$ cat src/rtl/alu_rr_scheduler_if.sv
// Request/response channels between NREQ requesters and the shared-ALU scheduler.
// Requesters drive valid + packed operands; the scheduler returns one tagged response.
interface alu_rr_scheduler_if #(
  parameter int nIO  = 8,
  parameter int NREQ = 4,
  parameter int IDW  = 2
);
  logic [NREQ-1:0]     req_valid;
  logic [NREQ-1:0]     req_ready;
  logic [NREQ*nIO-1:0] req_a;
  logic [NREQ*nIO-1:0] req_b;
  logic [NREQ*3-1:0]   req_op;
  logic                rsp_valid;
  logic                rsp_ready;
  logic [IDW-1:0]      rsp_id;
  logic [nIO-1:0]      rsp_z;
  logic                rsp_ov;

  modport master (
    output req_valid, req_a, req_b, req_op, rsp_ready,
    input  req_ready, rsp_valid, rsp_id, rsp_z, rsp_ov
  );

  modport slave (
    input  req_valid, req_a, req_b, req_op, rsp_ready,
    output req_ready, rsp_valid, rsp_id, rsp_z, rsp_ov
  );
endinterface

$ cat src/rtl/alu_rr_scheduler.sv
// Round-robin arbiter sequencing one external ALU: grant -> EXEC -> RESP, rsp_valid 2 clocks after grant.
// Response is held stable until rsp_ready; req_ready stays low while an operation is in flight.
module alu_rr_scheduler #(
  parameter int nIO  = 8,
  parameter int NREQ = 4,
  parameter int IDW  = 2,
  parameter int CNTW = 16
) (
  input  logic              clk,
  input  logic              rst_n,
  alu_rr_scheduler_if.slave bus,
  output logic [nIO-1:0]    alu_a,
  output logic [nIO-1:0]    alu_b,
  output logic [2:0]        alu_op,
  input  logic [nIO-1:0]    alu_z,
  input  logic              alu_ov,
  output logic              busy,
  output logic [CNTW-1:0]   op_count
);

  typedef enum logic [1:0] {IDLE, EXEC, RESP} state_e;

  state_e          state_q, state_d;
  logic [IDW-1:0]  ptr_q, ptr_d;
  logic [nIO-1:0]  alu_a_q, alu_a_d;
  logic [nIO-1:0]  alu_b_q, alu_b_d;
  logic [2:0]      alu_op_q, alu_op_d;
  logic [IDW-1:0]  rsp_id_q, rsp_id_d;
  logic [nIO-1:0]  rsp_z_q, rsp_z_d;
  logic            rsp_ov_q, rsp_ov_d;
  logic [CNTW-1:0] op_count_q, op_count_d;

  logic [nIO-1:0]  a_arr  [NREQ];
  logic [nIO-1:0]  b_arr  [NREQ];
  logic [2:0]      op_arr [NREQ];

  logic            gnt_vld;
  logic [IDW-1:0]  gnt_idx;
  logic [IDW:0]    cand;
  logic            grant_fire;
  logic            rsp_fire;

  always_comb begin
    for (int i = 0; i < NREQ; i++) begin
      a_arr[i]  = bus.req_a[i*nIO +: nIO];
      b_arr[i]  = bus.req_b[i*nIO +: nIO];
      op_arr[i] = bus.req_op[i*3 +: 3];
    end
  end

  // Walk downward so the candidate closest to ptr (smallest offset) wins.
  always_comb begin
    gnt_vld = 1'b0;
    gnt_idx = '0;
    cand    = '0;
    for (int k = NREQ - 1; k >= 0; k--) begin
      cand = {1'b0, ptr_q} + (IDW+1)'(k);
      if (cand >= (IDW+1)'(NREQ)) begin
        cand = cand - (IDW+1)'(NREQ);
      end
      if (bus.req_valid[cand[IDW-1:0]]) begin
        gnt_vld = 1'b1;
        gnt_idx = cand[IDW-1:0];
      end
    end
  end

  assign grant_fire = (state_q == IDLE) && gnt_vld;
  assign rsp_fire   = (state_q == RESP) && bus.rsp_ready;

  always_ff @(posedge clk or negedge rst_n) begin
    if (!rst_n) begin
      state_q <= IDLE;
    end else begin
      state_q <= state_d;
    end
  end

  always_comb begin
    state_d = state_q;
    case (state_q)
      IDLE:    if (gnt_vld) state_d = EXEC;
      EXEC:    state_d = RESP;
      RESP:    if (bus.rsp_ready) state_d = IDLE;
      default: state_d = IDLE;
    endcase
  end

  always_comb begin
    bus.req_ready = '0;
    bus.rsp_valid = 1'b0;
    busy          = 1'b0;
    case (state_q)
      IDLE: if (rst_n && gnt_vld) bus.req_ready[gnt_idx] = 1'b1;
      EXEC: busy = 1'b1;
      RESP: begin
        busy          = 1'b1;
        bus.rsp_valid = 1'b1;
      end
      default: ;
    endcase
  end

  always_comb begin
    ptr_d      = ptr_q;
    alu_a_d    = alu_a_q;
    alu_b_d    = alu_b_q;
    alu_op_d   = alu_op_q;
    rsp_id_d   = rsp_id_q;
    rsp_z_d    = rsp_z_q;
    rsp_ov_d   = rsp_ov_q;
    op_count_d = op_count_q;
    if (grant_fire) begin
      alu_a_d  = a_arr[gnt_idx];
      alu_b_d  = b_arr[gnt_idx];
      alu_op_d = op_arr[gnt_idx];
      rsp_id_d = gnt_idx;
    end
    if (state_q == EXEC) begin
      rsp_z_d  = alu_z;
      rsp_ov_d = alu_ov;
    end
    if (rsp_fire) begin
      op_count_d = op_count_q + CNTW'(1);
      ptr_d      = (rsp_id_q == IDW'(NREQ - 1)) ? '0 : rsp_id_q + IDW'(1);
    end
  end

  always_ff @(posedge clk or negedge rst_n) begin
    if (!rst_n) begin
      ptr_q      <= '0;
      alu_a_q    <= '0;
      alu_b_q    <= '0;
      alu_op_q   <= '0;
      rsp_id_q   <= '0;
      rsp_z_q    <= '0;
      rsp_ov_q   <= 1'b0;
      op_count_q <= '0;
    end else begin
      ptr_q      <= ptr_d;
      alu_a_q    <= alu_a_d;
      alu_b_q    <= alu_b_d;
      alu_op_q   <= alu_op_d;
      rsp_id_q   <= rsp_id_d;
      rsp_z_q    <= rsp_z_d;
      rsp_ov_q   <= rsp_ov_d;
      op_count_q <= op_count_d;
    end
  end

  assign alu_a      = alu_a_q;
  assign alu_b      = alu_b_q;
  assign alu_op     = alu_op_q;
  assign bus.rsp_id = rsp_id_q;
  assign bus.rsp_z  = rsp_z_q;
  assign bus.rsp_ov = rsp_ov_q;
  assign op_count   = op_count_q;

endmodule
$ cat src/flat_wrapper.sv
// flat-port wrapper written by rule: the top's interface ports become plain ports
module alu_rr_scheduler_flat 
#(
  parameter int nIO  = 8,
  parameter int NREQ = 4,
  parameter int IDW  = 2,
  parameter int CNTW = 16
)
  (clk, rst_n, alu_a, alu_b, alu_op, alu_z, alu_ov, busy, op_count, bus_req_valid, bus_req_a, bus_req_b, bus_req_op, bus_rsp_ready, bus_req_ready, bus_rsp_valid, bus_rsp_id, bus_rsp_z, bus_rsp_ov);
  alu_rr_scheduler_if #(.nIO(nIO), .NREQ(NREQ), .IDW(IDW)) bus_i ();
  input  logic clk;
  input  logic rst_n;
  output logic [nIO-1:0] alu_a;
  output logic [nIO-1:0] alu_b;
  output logic [2:0] alu_op;
  input  logic [nIO-1:0] alu_z;
  input  logic alu_ov;
  output logic busy;
  output logic [CNTW-1:0] op_count;
  input wire logic [$bits(bus_i.req_valid)-1:0] bus_req_valid;
  input wire logic [$bits(bus_i.req_a)-1:0] bus_req_a;
  input wire logic [$bits(bus_i.req_b)-1:0] bus_req_b;
  input wire logic [$bits(bus_i.req_op)-1:0] bus_req_op;
  input wire logic [$bits(bus_i.rsp_ready)-1:0] bus_rsp_ready;
  output wire logic [$bits(bus_i.req_ready)-1:0] bus_req_ready;
  output wire logic [$bits(bus_i.rsp_valid)-1:0] bus_rsp_valid;
  output wire logic [$bits(bus_i.rsp_id)-1:0] bus_rsp_id;
  output wire logic [$bits(bus_i.rsp_z)-1:0] bus_rsp_z;
  output wire logic [$bits(bus_i.rsp_ov)-1:0] bus_rsp_ov;
  assign bus_i.req_valid = bus_req_valid;
  assign bus_i.req_a = bus_req_a;
  assign bus_i.req_b = bus_req_b;
  assign bus_i.req_op = bus_req_op;
  assign bus_i.rsp_ready = bus_rsp_ready;
  assign bus_req_ready = bus_i.req_ready;
  assign bus_rsp_valid = bus_i.rsp_valid;
  assign bus_rsp_id = bus_i.rsp_id;
  assign bus_rsp_z = bus_i.rsp_z;
  assign bus_rsp_ov = bus_i.rsp_ov;
  alu_rr_scheduler #(.nIO(nIO), .NREQ(NREQ), .IDW(IDW), .CNTW(CNTW)) u_core (.clk(clk), .rst_n(rst_n), .bus(bus_i), .alu_a(alu_a), .alu_b(alu_b), .alu_op(alu_op), .alu_z(alu_z), .alu_ov(alu_ov), .busy(busy), .op_count(op_count));
endmodule
$ cat config.mk
export PLATFORM = asap7
export DESIGN_NAME = alu_rr_scheduler_flat
export DESIGN_NICKNAME = d
export VERILOG_FILES = /design/src/rtl/alu_rr_scheduler_if.sv /design/src/rtl/alu_rr_scheduler.sv /design/src/flat_wrapper.sv
export SDC_FILE = /design/constraint.sdc
export NUM_CORES = 1
export LEC_CHECK = 0
export ABC_AREA = 1
export BUFFER_PORTS_ARGS = -buffer_cell BUFx4_ASAP7_75t_R
export CAP_MARGIN = 20
export CELL_PAD_IN_SITES_DETAIL_PLACEMENT = 0
export CELL_PAD_IN_SITES_GLOBAL_PLACEMENT = 1
export CORE_MARGIN = 1
export CORE_UTILIZATION = 44
export CORNER = BC
export CTS_CLUSTER_DIAMETER = 25
export DETAILED_ROUTE_END_ITERATION = 8
export PLACE_DENSITY = 0.87
export SLEW_MARGIN = 25
export SYNTH_ARGS = -nofsm -noshare
export SYNTH_HDL_FRONTEND = slang
export SYNTH_SLANG_ARGS = --single-unit
export TNS_END_PERCENT = 10
$ cat constraint.sdc
# times in ps, capacitances in fF
create_clock -name clk -period 710 [get_ports clk]
set_input_delay 0 -clock clk [delete_from_list [all_inputs] [get_ports clk]]
set_output_delay 0 -clock clk [all_outputs]
set_load 1 [all_outputs]
$ cat asap7_excerpts/config.mk
# Excerpt of asap7/config.mk
# A value set with ?= is a default, which the design's own settings replace.
export DONT_USE_CELLS          = *x1p*_ASAP7* *xp*_ASAP7*
export DONT_USE_CELLS          += SDF* ICG*
export PLACE_DENSITY ?= 0.60
export MIN_ROUTING_LAYER       ?= M2
export MIN_CLK_ROUTING_LAYER   ?= M4
export MAX_ROUTING_LAYER       ?= M7
$ cat asap7_excerpts/tech.lef
# Excerpt of asap7/lef/asap7_tech_1x_201209.lef
LAYER M2
  TYPE ROUTING ;
  DIRECTION HORIZONTAL ;
  WIDTH 0.018 ;
  PITCH 0.045 0.036 ;
END M2
LAYER M3
  TYPE ROUTING ;
  DIRECTION VERTICAL ;
  PITCH 0.036 ;
  WIDTH 0.018 ;
END M3
LAYER M4
  TYPE ROUTING ;
  DIRECTION HORIZONTAL ;
  PITCH 0.048 ;
  WIDTH 0.024 ;
END M4
LAYER M5
  TYPE ROUTING ;
  DIRECTION VERTICAL ;
  PITCH 0.048 ;
  WIDTH 0.024 ;
END M5
LAYER M6
  TYPE ROUTING ;
  DIRECTION HORIZONTAL ;
  PITCH 0.064 ;
  WIDTH 0.032 ;
END M6
LAYER M7
  TYPE ROUTING ;
  DIRECTION VERTICAL ;
  PITCH 0.064 ;
  WIDTH 0.032 ;
  TYPE ROUTING ;
  DIRECTION VERTICAL ;
END M7
# Excerpt of asap7/lef/asap7sc7p5t_28_R_1x_220121a.lef
SITE asap7sc7p5t
  CLASS CORE ;
  SIZE 0.054 BY 0.270 ;
END asap7sc7p5t
$ cat asap7_excerpts/setRC.tcl
# Excerpt of asap7/setRC.tcl
# Resistance in kohm and capacitance in fF, per um of wire. Final timing uses extracted values instead.
set_layer_rc -layer M2 -resistance 4.62311E-02 -capacitance 1.84542E-01
set_layer_rc -layer M3 -resistance 3.63251E-02 -capacitance 1.53955E-01
set_layer_rc -layer M4 -resistance 2.03083E-02 -capacitance 1.89434E-01
set_layer_rc -layer M5 -resistance 1.93005E-02 -capacitance 1.71593E-01
set_layer_rc -layer M6 -resistance 1.18619E-02 -capacitance 1.76146E-01
set_layer_rc -layer M7 -resistance 1.25311E-02 -capacitance 1.47030E-01
set_wire_rc -signal -resistance 3.23151E-02 -capacitance 1.73323E-01
set_wire_rc -clock -resistance 5.13971E-02 -capacitance 1.44549E-01
$ cat asap7_excerpts/cells.lib
/* Parts of the Liberty data used for synthesis and timing (excerpt, values as in the source). It
   holds, for a selection of cell families, the type with the most instances after synthesis (run
   1). It also covers part of the worst setup path after layout (run 1). Delay tables are given for
   some arcs of that path, cut to the rows and columns near its slews and loads. All files have the
   units and conditions of the first. Other cells, attributes and tables are omitted. */
/* asap7/lib/NLDM/asap7sc7p5t_AO_RVT_FF_nldm_211120.lib.gz */
library (asap7sc7p5t_AO_RVT_FF_nldm_211120) {
  delay_model : table_lookup;
  capacitive_load_unit (1,ff);
  leakage_power_unit : "1pW";
  time_unit : "1ps";
  voltage_unit : "1V";
  nom_temperature : 0;
  nom_voltage : 0.77;
  operating_conditions (PVT_0P77V_0C) {
    process : 1;
    temperature : 0;
    voltage : 0.77;
  }
  lu_table_template (delay_template_7x7_x1) {
    variable_1 : input_net_transition;
    variable_2 : total_output_net_capacitance;
  }
  cell (AOI21x1_ASAP7_75t_R) {
    area : 0.11664;
    leakage_power () {
      value : 80.7926;
    }
    pin (Y) {
      direction : output;
      function : "(!A1 * !B) + (!A2 * !B)";
      timing () {
        related_pin : "A2";
        timing_sense : negative_unate;
        timing_type : combinational;
        cell_rise (delay_template_7x7_x1) {
          index_1 ("5, 10, 20, 40");
          index_2 ("5.76, 11.52");
          values ( \
            "20.4504, 35.0378", \
            "21.6687, 36.3202", \
            "24.143, 38.7732", \
            "28.7235, 43.594" \
          );
        }
      }
    }
    pin (A1) {
      direction : input;
      capacitance : 1.23979;
      rise_capacitance : 1.22328;
      fall_capacitance : 1.23979;
    }
    pin (A2) {
      direction : input;
      capacitance : 1.08977;
      rise_capacitance : 1.08884;
      fall_capacitance : 1.08977;
    }
    pin (B) {
      direction : input;
      capacitance : 1.24162;
      rise_capacitance : 1.24162;
      fall_capacitance : 1.23913;
    }
  }
}
/* asap7/lib/NLDM/asap7sc7p5t_INVBUF_RVT_FF_nldm_220122.lib.gz */
library (asap7sc7p5t_INVBUF_RVT_FF_nldm_211120) {
  lu_table_template (delay_template_7x7_x1) {
    variable_1 : input_net_transition;
    variable_2 : total_output_net_capacitance;
  }
  cell (BUFx3_ASAP7_75t_R) {
    area : 0.08748;
    pin (Y) {
      direction : output;
      function : "A";
      timing () {
        related_pin : "A";
        timing_sense : positive_unate;
        timing_type : combinational;
        cell_rise (delay_template_7x7_x1) {
          index_1 ("10, 20, 40");
          index_2 ("23.04, 46.08, 92.16");
          values ( \
            "33.2555, 53.6453, 94.3518", \
            "35.9459, 56.3511, 97.0527", \
            "39.6587, 60.0748, 100.767" \
          );
        }
      }
    }
    pin (A) {
      direction : input;
      capacitance : 0.693513;
      rise_capacitance : 0.693366;
      fall_capacitance : 0.693513;
    }
  }
  cell (INVx1_ASAP7_75t_R) {
    area : 0.04374;
    leakage_power () {
      value : 32.6162;
    }
    pin (Y) {
      direction : output;
      function : "!A";
    }
    pin (A) {
      direction : input;
      capacitance : 0.683716;
      rise_capacitance : 0.683678;
      fall_capacitance : 0.683716;
    }
  }
  cell (INVx5_ASAP7_75t_R) {
    area : 0.10206;
    pin (Y) {
      direction : output;
      function : "!A";
      timing () {
        related_pin : "A";
        timing_sense : negative_unate;
        timing_type : combinational;
        cell_rise (delay_template_7x7_x1) {
          index_1 ("10, 20, 40, 80");
          index_2 ("5.76, 11.52");
          values ( \
            "7.91316, 11.0604", \
            "10.3755, 14.3689", \
            "13.7184, 19.1328", \
            "18.3732, 25.7223" \
          );
        }
      }
    }
    pin (A) {
      direction : input;
      capacitance : 3.22842;
      rise_capacitance : 3.22842;
      fall_capacitance : 3.22213;
    }
  }
}
/* asap7/lib/NLDM/asap7sc7p5t_OA_RVT_FF_nldm_211120.lib.gz */
library (asap7sc7p5t_OA_RVT_FF_nldm_211120) {
  cell (OAI21x1_ASAP7_75t_R) {
    area : 0.11664;
    leakage_power () {
      value : 91.5746;
    }
    pin (Y) {
      direction : output;
      function : "(!A1 * !A2) + (!B)";
    }
    pin (A1) {
      direction : input;
      capacitance : 1.23921;
      rise_capacitance : 1.23921;
      fall_capacitance : 1.22492;
    }
    pin (A2) {
      direction : input;
      capacitance : 1.07892;
      rise_capacitance : 1.07761;
      fall_capacitance : 1.07892;
    }
    pin (B) {
      direction : input;
      capacitance : 1.37889;
      rise_capacitance : 1.37827;
      fall_capacitance : 1.37889;
    }
  }
}
/* asap7/lib/NLDM/asap7sc7p5t_SIMPLE_RVT_FF_nldm_211120.lib.gz */
library (asap7sc7p5t_SIMPLE_RVT_FF_nldm_250407) {
  lu_table_template (delay_template_7x7) {
    variable_1 : input_net_transition;
    variable_2 : total_output_net_capacitance;
  }
  cell (AND3x1_ASAP7_75t_R) {
    area : 0.08748;
    pin (Y) {
      direction : output;
      function : "(A * B * C)";
      timing () {
        related_pin : "A";
        timing_sense : positive_unate;
        timing_type : combinational;
        cell_fall (delay_template_7x7) {
          index_1 ("5, 10, 20");
          index_2 ("0.72, 1.44");
          values ( \
            "10.2643, 12.181", \
            "11.8677, 13.7837", \
            "14.2767, 16.2625" \
          );
        }
      }
    }
    pin (A) {
      direction : input;
      capacitance : 0.653322;
      rise_capacitance : 0.652422;
      fall_capacitance : 0.653322;
    }
    pin (B) {
      direction : input;
      capacitance : 0.612447;
      rise_capacitance : 0.612447;
      fall_capacitance : 0.601276;
    }
    pin (C) {
      direction : input;
      capacitance : 0.645417;
      rise_capacitance : 0.645417;
      fall_capacitance : 0.633478;
    }
  }
  cell (NAND2x1_ASAP7_75t_R) {
    area : 0.08748;
    cell_leakage_power : 73.0228;
    leakage_power () {
      value : 73.0228;
    }
    pin (Y) {
      direction : output;
      function : "(!A) + (!B)";
    }
    pin (A) {
      direction : input;
      capacitance : 1.07898;
      rise_capacitance : 1.07898;
      fall_capacitance : 1.04531;
    }
    pin (B) {
      direction : input;
      capacitance : 1.08055;
      rise_capacitance : 1.07894;
      fall_capacitance : 1.08055;
    }
  }
  cell (NOR2x1_ASAP7_75t_R) {
    area : 0.08748;
    pin (Y) {
      direction : output;
      function : "(!A * !B)";
      timing () {
        related_pin : "A";
        timing_sense : negative_unate;
        timing_type : combinational;
        cell_fall (delay_template_7x7) {
          index_1 ("5, 10, 20");
          index_2 ("2.88, 5.76");
          values ( \
            "12.1944, 18.948", \
            "13.7406, 20.5226", \
            "16.8839, 23.7075" \
          );
        }
      }
    }
    pin (A) {
      direction : input;
      capacitance : 1.08944;
      rise_capacitance : 1.05275;
      fall_capacitance : 1.08944;
    }
    pin (B) {
      direction : input;
      capacitance : 1.10419;
      rise_capacitance : 1.10419;
      fall_capacitance : 1.10223;
    }
  }
  cell (XOR2x2_ASAP7_75t_R) {
    area : 0.16038;
    pin (Y) {
      direction : output;
      function : "(A * !B) + (!A * B)";
      timing () {
        related_pin : "B";
        timing_sense : non_unate;
        timing_type : combinational;
        cell_fall (delay_template_7x7) {
          index_1 ("80, 160, 320");
          index_2 ("5.76, 11.52, 23.04");
          values ( \
            "39.2838, 46.8419, 60.6801", \
            "48.5042, 56.2633, 70.2208", \
            "62.5937, 70.7328, 84.9856" \
          );
        }
      }
    }
    pin (A) {
      direction : input;
      capacitance : 0.995826;
      rise_capacitance : 0.918719;
      fall_capacitance : 0.995826;
    }
    pin (B) {
      direction : input;
      capacitance : 1.08174;
      rise_capacitance : 1.08174;
      fall_capacitance : 1.0752;
    }
  }
}
/* asap7/lib/NLDM/asap7sc7p5t_SEQ_RVT_FF_nldm_220123.lib */
library (asap7sc7p5t_SEQ_RVT_FF_nldm_220123) {
  lu_table_template (delay_template_7x7) {
    variable_1 : input_net_transition;
    variable_2 : total_output_net_capacitance;
  }
  cell (DFFASRHQNx1_ASAP7_75t_R) {
    area : 0.37908;
    pin (QN) {
      direction : output;
      function : "IQN";
      timing () {
        related_pin : "CLK";
        timing_sense : non_unate;
        timing_type : rising_edge;
        cell_rise (delay_template_7x7) {
          index_1 ("10, 20, 40");
          index_2 ("5.76, 11.52, 23.04");
          values ( \
            "57.5094, 74.0094, 104.727", \
            "60.2201, 76.7139, 107.432", \
            "64.1477, 80.6348, 111.372" \
          );
        }
      }
    }
    pin (CLK) {
      direction : input;
      capacitance : 0.503152;
      rise_capacitance : 0.503152;
      fall_capacitance : 0.502958;
    }
    pin (D) {
      direction : input;
      capacitance : 0.623429;
      rise_capacitance : 0.623429;
      fall_capacitance : 0.620511;
    }
    pin (RESETN) {
      direction : input;
      capacitance : 0.802909;
      rise_capacitance : 0.802909;
      fall_capacitance : 0.800303;
    }
    pin (SETN) {
      direction : input;
      capacitance : 1.16446;
      rise_capacitance : 1.16211;
      fall_capacitance : 1.16446;
    }
    ff (IQN,IQNN) {
      clear : "!SETN";
      clocked_on : "CLK";
      next_state : "!D";
      preset : "!RESETN";
    }
  }
}
# Word-level counts from Yosys, hierarchy flattened
# Cells that the tools add are included.
# word_totals
register_bits	50
inputBits	92
word_cells	81
# op_classes
addsub	9
magnitude_cmp	11
n_eq_ne	5
n_mux	39
bitwise_logic	1
n_reduce_logical	7
# op_table
cell	n
$bmux W8 S2	2
$mux W8	4
$mux W2	11
$add A16 B1 Y16 const B	1
$lt A2 B3 Y1 const B	5
$ge A3 B3 Y1 const B	4
$mux W1	11
$bmux W1 S2	4
$mux W4	2
$sub A2 B1 Y2 const B	4
$add A2 B2 Y3 const B	2
$bmux W3 S2	1
$mux W3	2
$pmux W2 S3	1
$eq A2 B2 Y1 const B	2
$logic_and A1 B1 Y1	4
$add A2 B1 Y3 const B	1
$ge A2 B3 Y1 const B	1
$not A2 Y3	1
$add A2 B1 Y2 const B	1
$demux W1 S2	1
$eq A2 B1 Y1 const B	1
$ge A2 B1 Y1 const B	1
$logic_not A2 Y1	1
other kinds (4)	4

# Depth between registers and ports, before layout
# Gate-level depths: netlist (run 1).
# depth
depth_word	15
mapped_depth	12
mapped_depth_nobuf	11

# Worst setup path before layout (run 1)
# OpenSTA, ideal clock, no wires.
# synth_path
path_kind	reg2reg
from	reg u_core.ptr_q[0]
to	reg u_core.alu_op_q[2], in the netlist u_core.alu_op[2]
setup_ps	15.0
t_arrival_ps	241.9
required_ps	695.0
path_slack_ps	453.1
path_stages_with_launch	13
period_less_slack_ps	256.9
path_cell_list	DFFASRHQNx1 > INVx3 > NAND2x1 > AOI21x1 > NOR2x2 > INVx1 > NAND2x1 > AOI21x1 > BUFx6f > OAI21x1 > NAND2x1 > AOI21x1 > AOI21x1
# synth_between
elab_chain_cells	13
elab_cells_between_ends	36
# synth_rtl
item	line	rtl
start: declaration	alu_rr_scheduler.sv:24	logic [IDW-1:0] ptr_q, ptr_d;
start signal: assignment	alu_rr_scheduler.sv:140	ptr_q <= ptr_d;
$add A2 B2 Y3	alu_rr_scheduler.sv:57	cand = {1'b0, ptr_q} + (IDW+1)'(k);
$ge A3 B3 Y1 or $sub A2 B1 Y2 (tied branches)	alu_rr_scheduler.sv:58, alu_rr_scheduler.sv:59	
$mux W2	alu_rr_scheduler.sv:58	if (cand >= (IDW+1)'(NREQ)) begin
$bmux W1 S2	alu_rr_scheduler.sv:61	if (bus.req_valid[cand[IDW-1:0]]) begin
$mux W1 (not written as such)	alu_rr_scheduler.sv:61	
$mux W2 (4 in a row)	alu_rr_scheduler.sv:61	
$not A2 Y3 (not written as such)	alu_rr_scheduler.sv:116	alu_op_d = op_arr[gnt_idx];
$bmux W3 S2	alu_rr_scheduler.sv:116	
$mux W3 (not written as such) (2 in a row)	alu_rr_scheduler.sv:116	
end signal: assignment	alu_rr_scheduler.sv:143	alu_op_q <= alu_op_d;
end: declaration	alu_rr_scheduler.sv:27	logic [2:0] alu_op_q, alu_op_d;
# Parallel ways exist; a longest one is shown, timed or not. The select of a mux whose other input is x is not followed.
# A chain may end at the register's enable or synchronous reset.

# Final worst setup path (run 1)
# layout_path
from	reg u_core.ptr_q[0]
to	out bus_req_ready[3]
# layout_between
elab_chain_cells	15
elab_cells_between_ends	39
# layout_rtl
item	line	rtl
$add A2 B2 Y3	alu_rr_scheduler.sv:57	
$ge A3 B3 Y1 or $sub A2 B1 Y2 (tied branches)	alu_rr_scheduler.sv:58, alu_rr_scheduler.sv:59	
$mux W2	alu_rr_scheduler.sv:58	
$bmux W1 S2	alu_rr_scheduler.sv:61	
$mux W1 (not written as such)	alu_rr_scheduler.sv:61	
$mux W2 (4 in a row)	alu_rr_scheduler.sv:61	
$lt A2 B3 Y1 (not written as such) or $ge A2 B1 Y1 (tied branches)	alu_rr_scheduler.sv:94	IDLE: if (rst_n && gnt_vld) bus.req_ready[gnt_idx] = 1'b1;
$logic_and A1 B1 Y1 (not written as such)	alu_rr_scheduler.sv:94	
$mux W1 (not written as such)	alu_rr_scheduler.sv:94	
$demux W1 S2	alu_rr_scheduler.sv:94	
$mux W4 *	alu_rr_scheduler.sv:94	
$mux W4 *	alu_rr_scheduler.sv:93	case (state_q)
end: declaration	flat_wrapper.sv:25	output wire logic [$bits(bus_i.req_ready)-1:0] bus_req_ready;
# Every way passes the cells marked *; elsewhere a longest branch is shown, timed or not. The select of a mux whose other input is x is not followed.

# Use of the excerpt's cells after synthesis (run 1)
# synth_cell_usage
cell	n	total_area_um2
OAI21x1	93	10.848
INVx1	63	2.756
NAND2x1	56	4.899
AOI21x1	53	6.182
DFFASRHQNx1	50	18.954
NOR2x1	44	3.849
XOR2x2	17	2.726
AND3x1	9	0.787
BUFx3	7	0.612
INVx5	1	0.102
other types (15)	64	7.057
all cells	457	58.772

# Slew, load and delay along the final worst setup path (run 1)
# With extracted wires. A load is pins plus wire; the timer also models wire resistance, so a delay can differ from the table's value at that load.
# layout_path_start
path_kind	reg2out
launch_clock_arrival_ps	43.6
# layout_arcs
cell	arc	edges	input_wire_delay_ps	input_transition_ps	fanout	load_fF	cell_delay_ps
DFFASRHQNx1	CLK -> QN	rise -> rise	0.0	22.0	14	18.95	95.7
XOR2x2	B -> Y	rise -> fall	2.4	125.2	3	5.89	44.5
INVx5	A -> Y	fall -> rise	0.5	21.8	6	8.48	12.2
NOR2x1	A -> Y	rise -> fall	1.2	17.2	2	2.99	16.0
NOR2x1	B -> Y	fall -> rise	0.7	21.1	1	1.28	11.4
NAND2x1	B -> Y	rise -> fall	0.1	14.5	2	2.31	10.9
AOI21x1	A2 -> Y	fall -> rise	0.1	15.0	8	10.38	33.8
BUFx10	A -> Y	rise -> rise	1.3	68.9	12	14.63	31.0
BUFx3	A -> Y	rise -> rise	3.3	19.8	18	24.03	33.1
NOR2x2	B -> Y	rise -> fall	8.5	60.9	5	5.82	23.0
AND2x2	A -> Y	fall -> fall	0.3	47.7	2	1.86	27.2
AND3x1	A -> Y	fall -> fall	0.1	9.6	1	1.24	13.0
BUFx4	A -> Y	fall -> fall	0.2	9.0	1	1.24	18.6
# layout_capture
t_arrival_ps	432.7
required_ps	710.0
path_slack_ps	277.3

==> results of run 1 <==
worst paths after layout:
| path | startpoint | to | slack [ps] | depth (start not counted) |
|---|---|---|---|---|
| setup / recovery | u_core.ptr_q[0] | bus_req_ready[3] | 277 | 12 |
| hold / removal | bus_req_a[29] | u_core.alu_a[5] | 2 | 6 |
| setup reg to reg | u_core.ptr_q[0] | u_core.alu_a[5] | 300 | 14 |
| hold reg to reg | u_core.op_count[2] | u_core.op_count[2] | 40 | 1 |
| max in group asynchronous | rst_n | u_core.alu_a[0] | 658 | 3 |
| min in group asynchronous | rst_n | u_core.bus.rsp_z[3] | 18 | 3 |
placed cells by master (no fill, tap or decap):
| cell | netlist | layout |
|---|---|---|
| BUFx4 | 1 | 148 |
| BUFx2 | 7 | 132 |
| OAI21x1 | 93 | 93 |
| INVx1 | 63 | 63 |
| NAND2x1 | 56 | 56 |
| AOI21x1 | 53 | 53 |
| DFFASRHQNx1 | 50 | 50 |
| TIEHIx1 | 1 | 50 |
| NOR2x1 | 44 | 44 |
| AO21x1 | 21 | 21 |
| XOR2x2 | 17 | 17 |
| AND3x1 | 9 | 9 |
| NOR2x2 | 6 | 6 |
| AND4x1 | 6 | 6 |
| AND2x2 | 5 | 5 |
| BUFx10 | 0 | 5 |
| INVx3 | 1 | 3 |
| NAND2x2 | 3 | 3 |
| INVx5 | 1 | 2 |
| BUFx3 | 7 | 2 |
| OR2x2 | 1 | 1 |
| INVx2 | 1 | 1 |
| AND5x1 | 1 | 1 |
through the flow:
stage	hold slack [ps]	area (um2)	utilization, %	cells	setup WS, ps
2_1_floorplan	-16.9	60.9	-	506	453
3_3_place_gp	20.4	75.0	57.5	710	280
3_5_place_dp	20.6	76.1	58.3	715	337
4_1_cts	0.527	86.4	66.3	855	287
5_1_grt	0.611	86.4	66.3	855	266
6_report	1.68	86.4	66.3	855	277
critical path, cell delays in order (launching register included):
cell and delay (ps):
DFFASRHQNx1 96, XOR2x2 44, INVx5 12, NOR2x1 16
NOR2x1 11, NAND2x1 11, AOI21x1 34, BUFx10 31
BUFx3 33, NOR2x2 23, AND2x2 27, AND3x1 13
BUFx4 19
area by class of cell:
cell class	instances	area, um2
fillers	734	44.0
clock inverters	3	0.248
multi-input cells	315	33.7
inverters	66	2.99
flip-flops and latches	50	19.0
tie cells	50	2.19
clock buffers	5	0.510
repair buffers	282	25.4
well taps	84	2.45
registers in the layout (all words and copies together) (netlist names):
signal and flops:
u_core.op_count 16, u_core.alu_a 8, u_core.alu_b 8, u_core.bus.rsp_z 8
u_core.alu_op 3, u_core.bus.rsp_id 2, u_core.ptr_q 2, u_core.state_q 2
u_core.bus.rsp_ov 1
metal layers:
metal / track usage (%) / part of all wire (%) / up-vias
M6: 0 / 0 / 0
M4: 2.58 / 8.2 / 102
M7: 0 / 0 / -
M1: - / - / 2045
M3: 20.7 / 49 / 310
M5: 4.06 / 6.8 / 0
M2: 22.1 / 35 / 2693
cell families after synthesis:
logic type      Yosys count
buf+inv                  91
simple gates            131
other cells               1
xor+xnor                 17
flops                    50
compound gates          167
what timing repair did:
item	CTS	global route
hold endpoints to repair	81	0
hold buffers	132	0
setup buffers	0	0
==> metrics, run 1 <==
H-tree level count 2; Overall Global Routing Usage 10.1%; number of global-route vias before repair 5208; n_diodes 0; initial DRC count 44; FF+latch count, synth 50; Fmax 2310 MHz; async set-reset flop share out of synthesis 100%; post-synthesis adder-cell area fraction 0%; Avg Inst Size Synth ~0.13 um2; worst skew pair latency 46 ps; Std-Cell Rows 42; Post-CTS Resized 0; Netlist Area Pre-Place 58.8 um2; share of layout cells above drive strength 1 42.2%; clk sinks 50; Worst Hold Class in -> reg; top post-synthesis cells by area DFFASRHQNx1 32%, OAI21x1 18%, AOI21x1 11%; M4 routed WL 120 um; core area between 100 and 150 um2; largest net degree at the start of global routing 51; Max-Cap Viols 0; Die W 13.6 um; Post-Route WL around 1.5 mm; wl on M2 519 um; largest family of logic cells by synthesized area compound AO/OA/AOI/OAI gates; I/O pins 144; via count 5150; run status finished, final reports clean; simple-gate share of the synthesized area 20.6%; CTS tree done; Final Max Tran Viols 0; Die H 13.6 um; post-synthesis compound-gate area fraction between 30% and 40%; min cycle time layout about 430 ps; post-synthesis cell count 457; Final Skew 2.71 ps; CTS clk-pin slew, worst paths 22 ps; Num CTS Buffers 5; Tcrit/Tclk final 60.9%; Root Buffer Master BUFx4; final total negative setup slack 0 ps; top-count cell post-synth OAI21x1; final net count ~860; Startpoint Class flop; total global routing overflow 0; I/O Buffers 143; Synth Flop Type DFFASRHQNx1; Starting Density 45.1%; DRC 0; Post-synth top cells 93 x OAI21x1, 63 x INVx1, 56 x NAND2x1; Slew HR about 42%; first-pass GRT wire length about 2.4 mm; post-synthesis cell type with the largest combined area DFFASRHQNx1; worst-margin pin slew ~190 ps; WL per Instance about 1.7 um; Synth Warn # 1; Syn-to-layout area delta 47.1%; Critical Path Sink Type primary output; CP Max Fanout 18; Setup violations, final 0; Die ar. 184 um2; top cell type's share of synthesized area between 30% and 40%; final number of hold-violating endpoints 0; Unique masters post-synth 25; first drt pass iteration count 3; critical path required time 710 ps; Detail Route M3 WL 725 um; dpl hpwl 1.09 mm; CP arrival 433 ps; post-synthesis sequential area ratio 32.3%; Via density approximately 6.0; XOR/XNOR Fraction of Synth Area between 4 and 5%; WS Path Type reg -> out; RSZ-0062 raised after global routing no; RePlAce Congestion 0.548; Final ANT Viol Nets 0; CTS Buffer Depth 2
Power of run 1 is left out: the tool's default activity adds up to more than one toggle a clock period on the data nets, which glitch-free logic cannot reach.
==> inputs of run 2 (changes only) <==
--- a/config.mk
+++ b/config.mk
@@ -11,11 +11,11 @@
 export CELL_PAD_IN_SITES_DETAIL_PLACEMENT = 0
 export CELL_PAD_IN_SITES_GLOBAL_PLACEMENT = 1
 export CORE_MARGIN = 1
-export CORE_UTILIZATION = 44
+export CORE_UTILIZATION = 41
 export CORNER = BC
 export CTS_CLUSTER_DIAMETER = 25
 export DETAILED_ROUTE_END_ITERATION = 8
-export PLACE_DENSITY = 0.87
+export PLACE_DENSITY = 0.82
 export SLEW_MARGIN = 25
 export SYNTH_ARGS = -nofsm -noshare
 export SYNTH_HDL_FRONTEND = slang
==> constraint.sdc (replaced) <==
# times in ps, capacitances in fF
create_clock -name clk -period 420 [get_ports clk]
set_input_delay 0 -clock clk [delete_from_list [all_inputs] [get_ports clk]]
set_output_delay 0 -clock clk [all_outputs]
set_load 1 [all_outputs]
==> run 2 against run 1 <==
Worst setup slack lost 220 ps. Final cell count increased by 1.2%. Critical path depth up 3.
==> metrics, run 2 (synthesis results as in run 1) <==
min cycle time layout 364 ps; dpl hpwl between 1 and 1.5 mm; WS Path Type reg -> reg; Starting Density 41.5%; postcts setup bufs 0; first drt pass iteration count 2; cts hold-fix bufs 135; Max-Cap Viols 0; final net count ~870; total global routing overflow 0; DRC 0; Via density 5.98; Root Buffer Master BUFx4; final total negative setup slack 0 ps; RSZ-0062 raised after global routing no; Tcrit/Tclk final 86.6%; Fmax 2750 MHz; Std-Cell Rows 44; Post-Route WL 1.43 mm; CP Max Fanout 25; Startpoint Class flop; share of layout cells above drive strength 1 42.6%; core area between 100 and 150 um2; n_diodes 0; Die H between 10 and 15 um; I/O pins 144; CTS tree done; Overall Global Routing Usage 9.13%; initial DRC count 63; worst skew pair latency about 45 ps; CTS clk-pin slew, worst paths between 20 and 25 ps; critical path required time 452 ps; clk sinks 50; first-pass GRT wire length 2.33 mm; final number of hold-violating endpoints 0; Syn-to-layout area delta 47.9%; Post-CTS Resized 0; CP arrival about 400 ps; Num CTS Buffers 5; reg2reg setup slack between 50 and 60 ps; Critical Path Sink Type flop; CTS Buffer Depth 2; run status finished, final reports clean; RePlAce Congestion roughly 0.56; I/O Buffers 143; Die W about 14 um; largest net degree at the start of global routing 51; most common cell after layout, fill and taps aside BUFx4; Setup violations, final 0; max reg flops 16; # fillers around 840; WL per Instance around 1.7 um; Worst Hold Class in -> reg; Final ANT Viol Nets 0; H-tree level count 2; Final Max Tran Viols 0; via count 5175; most frequent cells in the layout 148 x BUFx4, 136 x BUFx2, 93 x OAI21x1, 63 x INVx1, 56 x NAND2x1; Die ar. 195 um2; Final Skew around 3.8 ps; number of global-route vias before repair 5246; final hold slack 6.43 ps; Slew HR between 40% and 50%; worst-margin pin slew 169 ps
[run 2: cell count changes in the layout (fill, tap and decap cells not counted)]
cell,previous run,this run
BUFx6f,0,6
INVx4,0,1
BUFx3,2,3
INVx3,3,1
BUFx10,5,0
BUFx2,132,136
BUFx8,0,1
[run 2: final cells by class]
class	instances	area (um2)	area share (%)
inverter	66	2.99	3.44
timing repair buffer	288	25.6	29.5
sequential	50	19.0	21.8
clock inverter	2	0.190	0.218
clock buffer	6	0.685	0.788
multi-input combinational	315	33.7	38.8
tie	50	2.19	2.52
tap	88	2.57	2.95
[run 2: path summary, 6_finish.rpt]
| check | startpoint | endpoint | cells past startpoint |
|---|---|---|---|
| min | alu_z[0] | u_core.bus.rsp_z[0] | 5 |
| min reg2reg | u_core.op_count[2] | u_core.op_count[2] | 1 |
| max reg2reg | u_core.ptr_q[0] | u_core.alu_b[4] | 15 |
| max in group asynchronous | rst_n | u_core.alu_b[4] | 3 |
| min in group asynchronous | rst_n | u_core.bus.rsp_z[2] | 3 |
| max | u_core.ptr_q[0] | u_core.alu_b[4] | 15 |
[run 2: worst max-delay path, cell delays in order, from the launching register on]
cell,delay (ps)
DFFASRHQNx1,79
BUFx3,32
AND2x2,20
NOR2x1,12
NOR2x1,15
NOR2x1,10
NAND2x1,11
AOI21x1,43
BUFx6f,36
OAI21x1,12
AOI21x1,11
BUFx2,15
OAI21x1,6
BUFx2,18
NAND2x1,7
BUFx2,14
[run 2: metal layers]
metal | vias to the layer above | routed length, um | track usage (%)
M6 | 0 | 0 | 0
M3 | 293 | 721 | 19.0
M2 | 2723 | 500 | 19.3
M7 | - | 0 | 0
M4 | 102 | 120 | 2.25
M5 | 0 | 89 | 3.71
M1 | 2057 | - | -
[run 2: stage by stage]
step	worst slack [ps]	std cells	cell area (um2)	utilization, %
after global routing	44.1	865	86.9	61.3
final	56.1	865	86.9	61.3
after detailed placement	99.3	721	76.1	53.7
after global placement	93.2	720	76.0	53.6
after floorplan	163	506	60.9	-
after CTS	58.7	864	86.8	61.3
Power of run 2 is left out for the same reason.
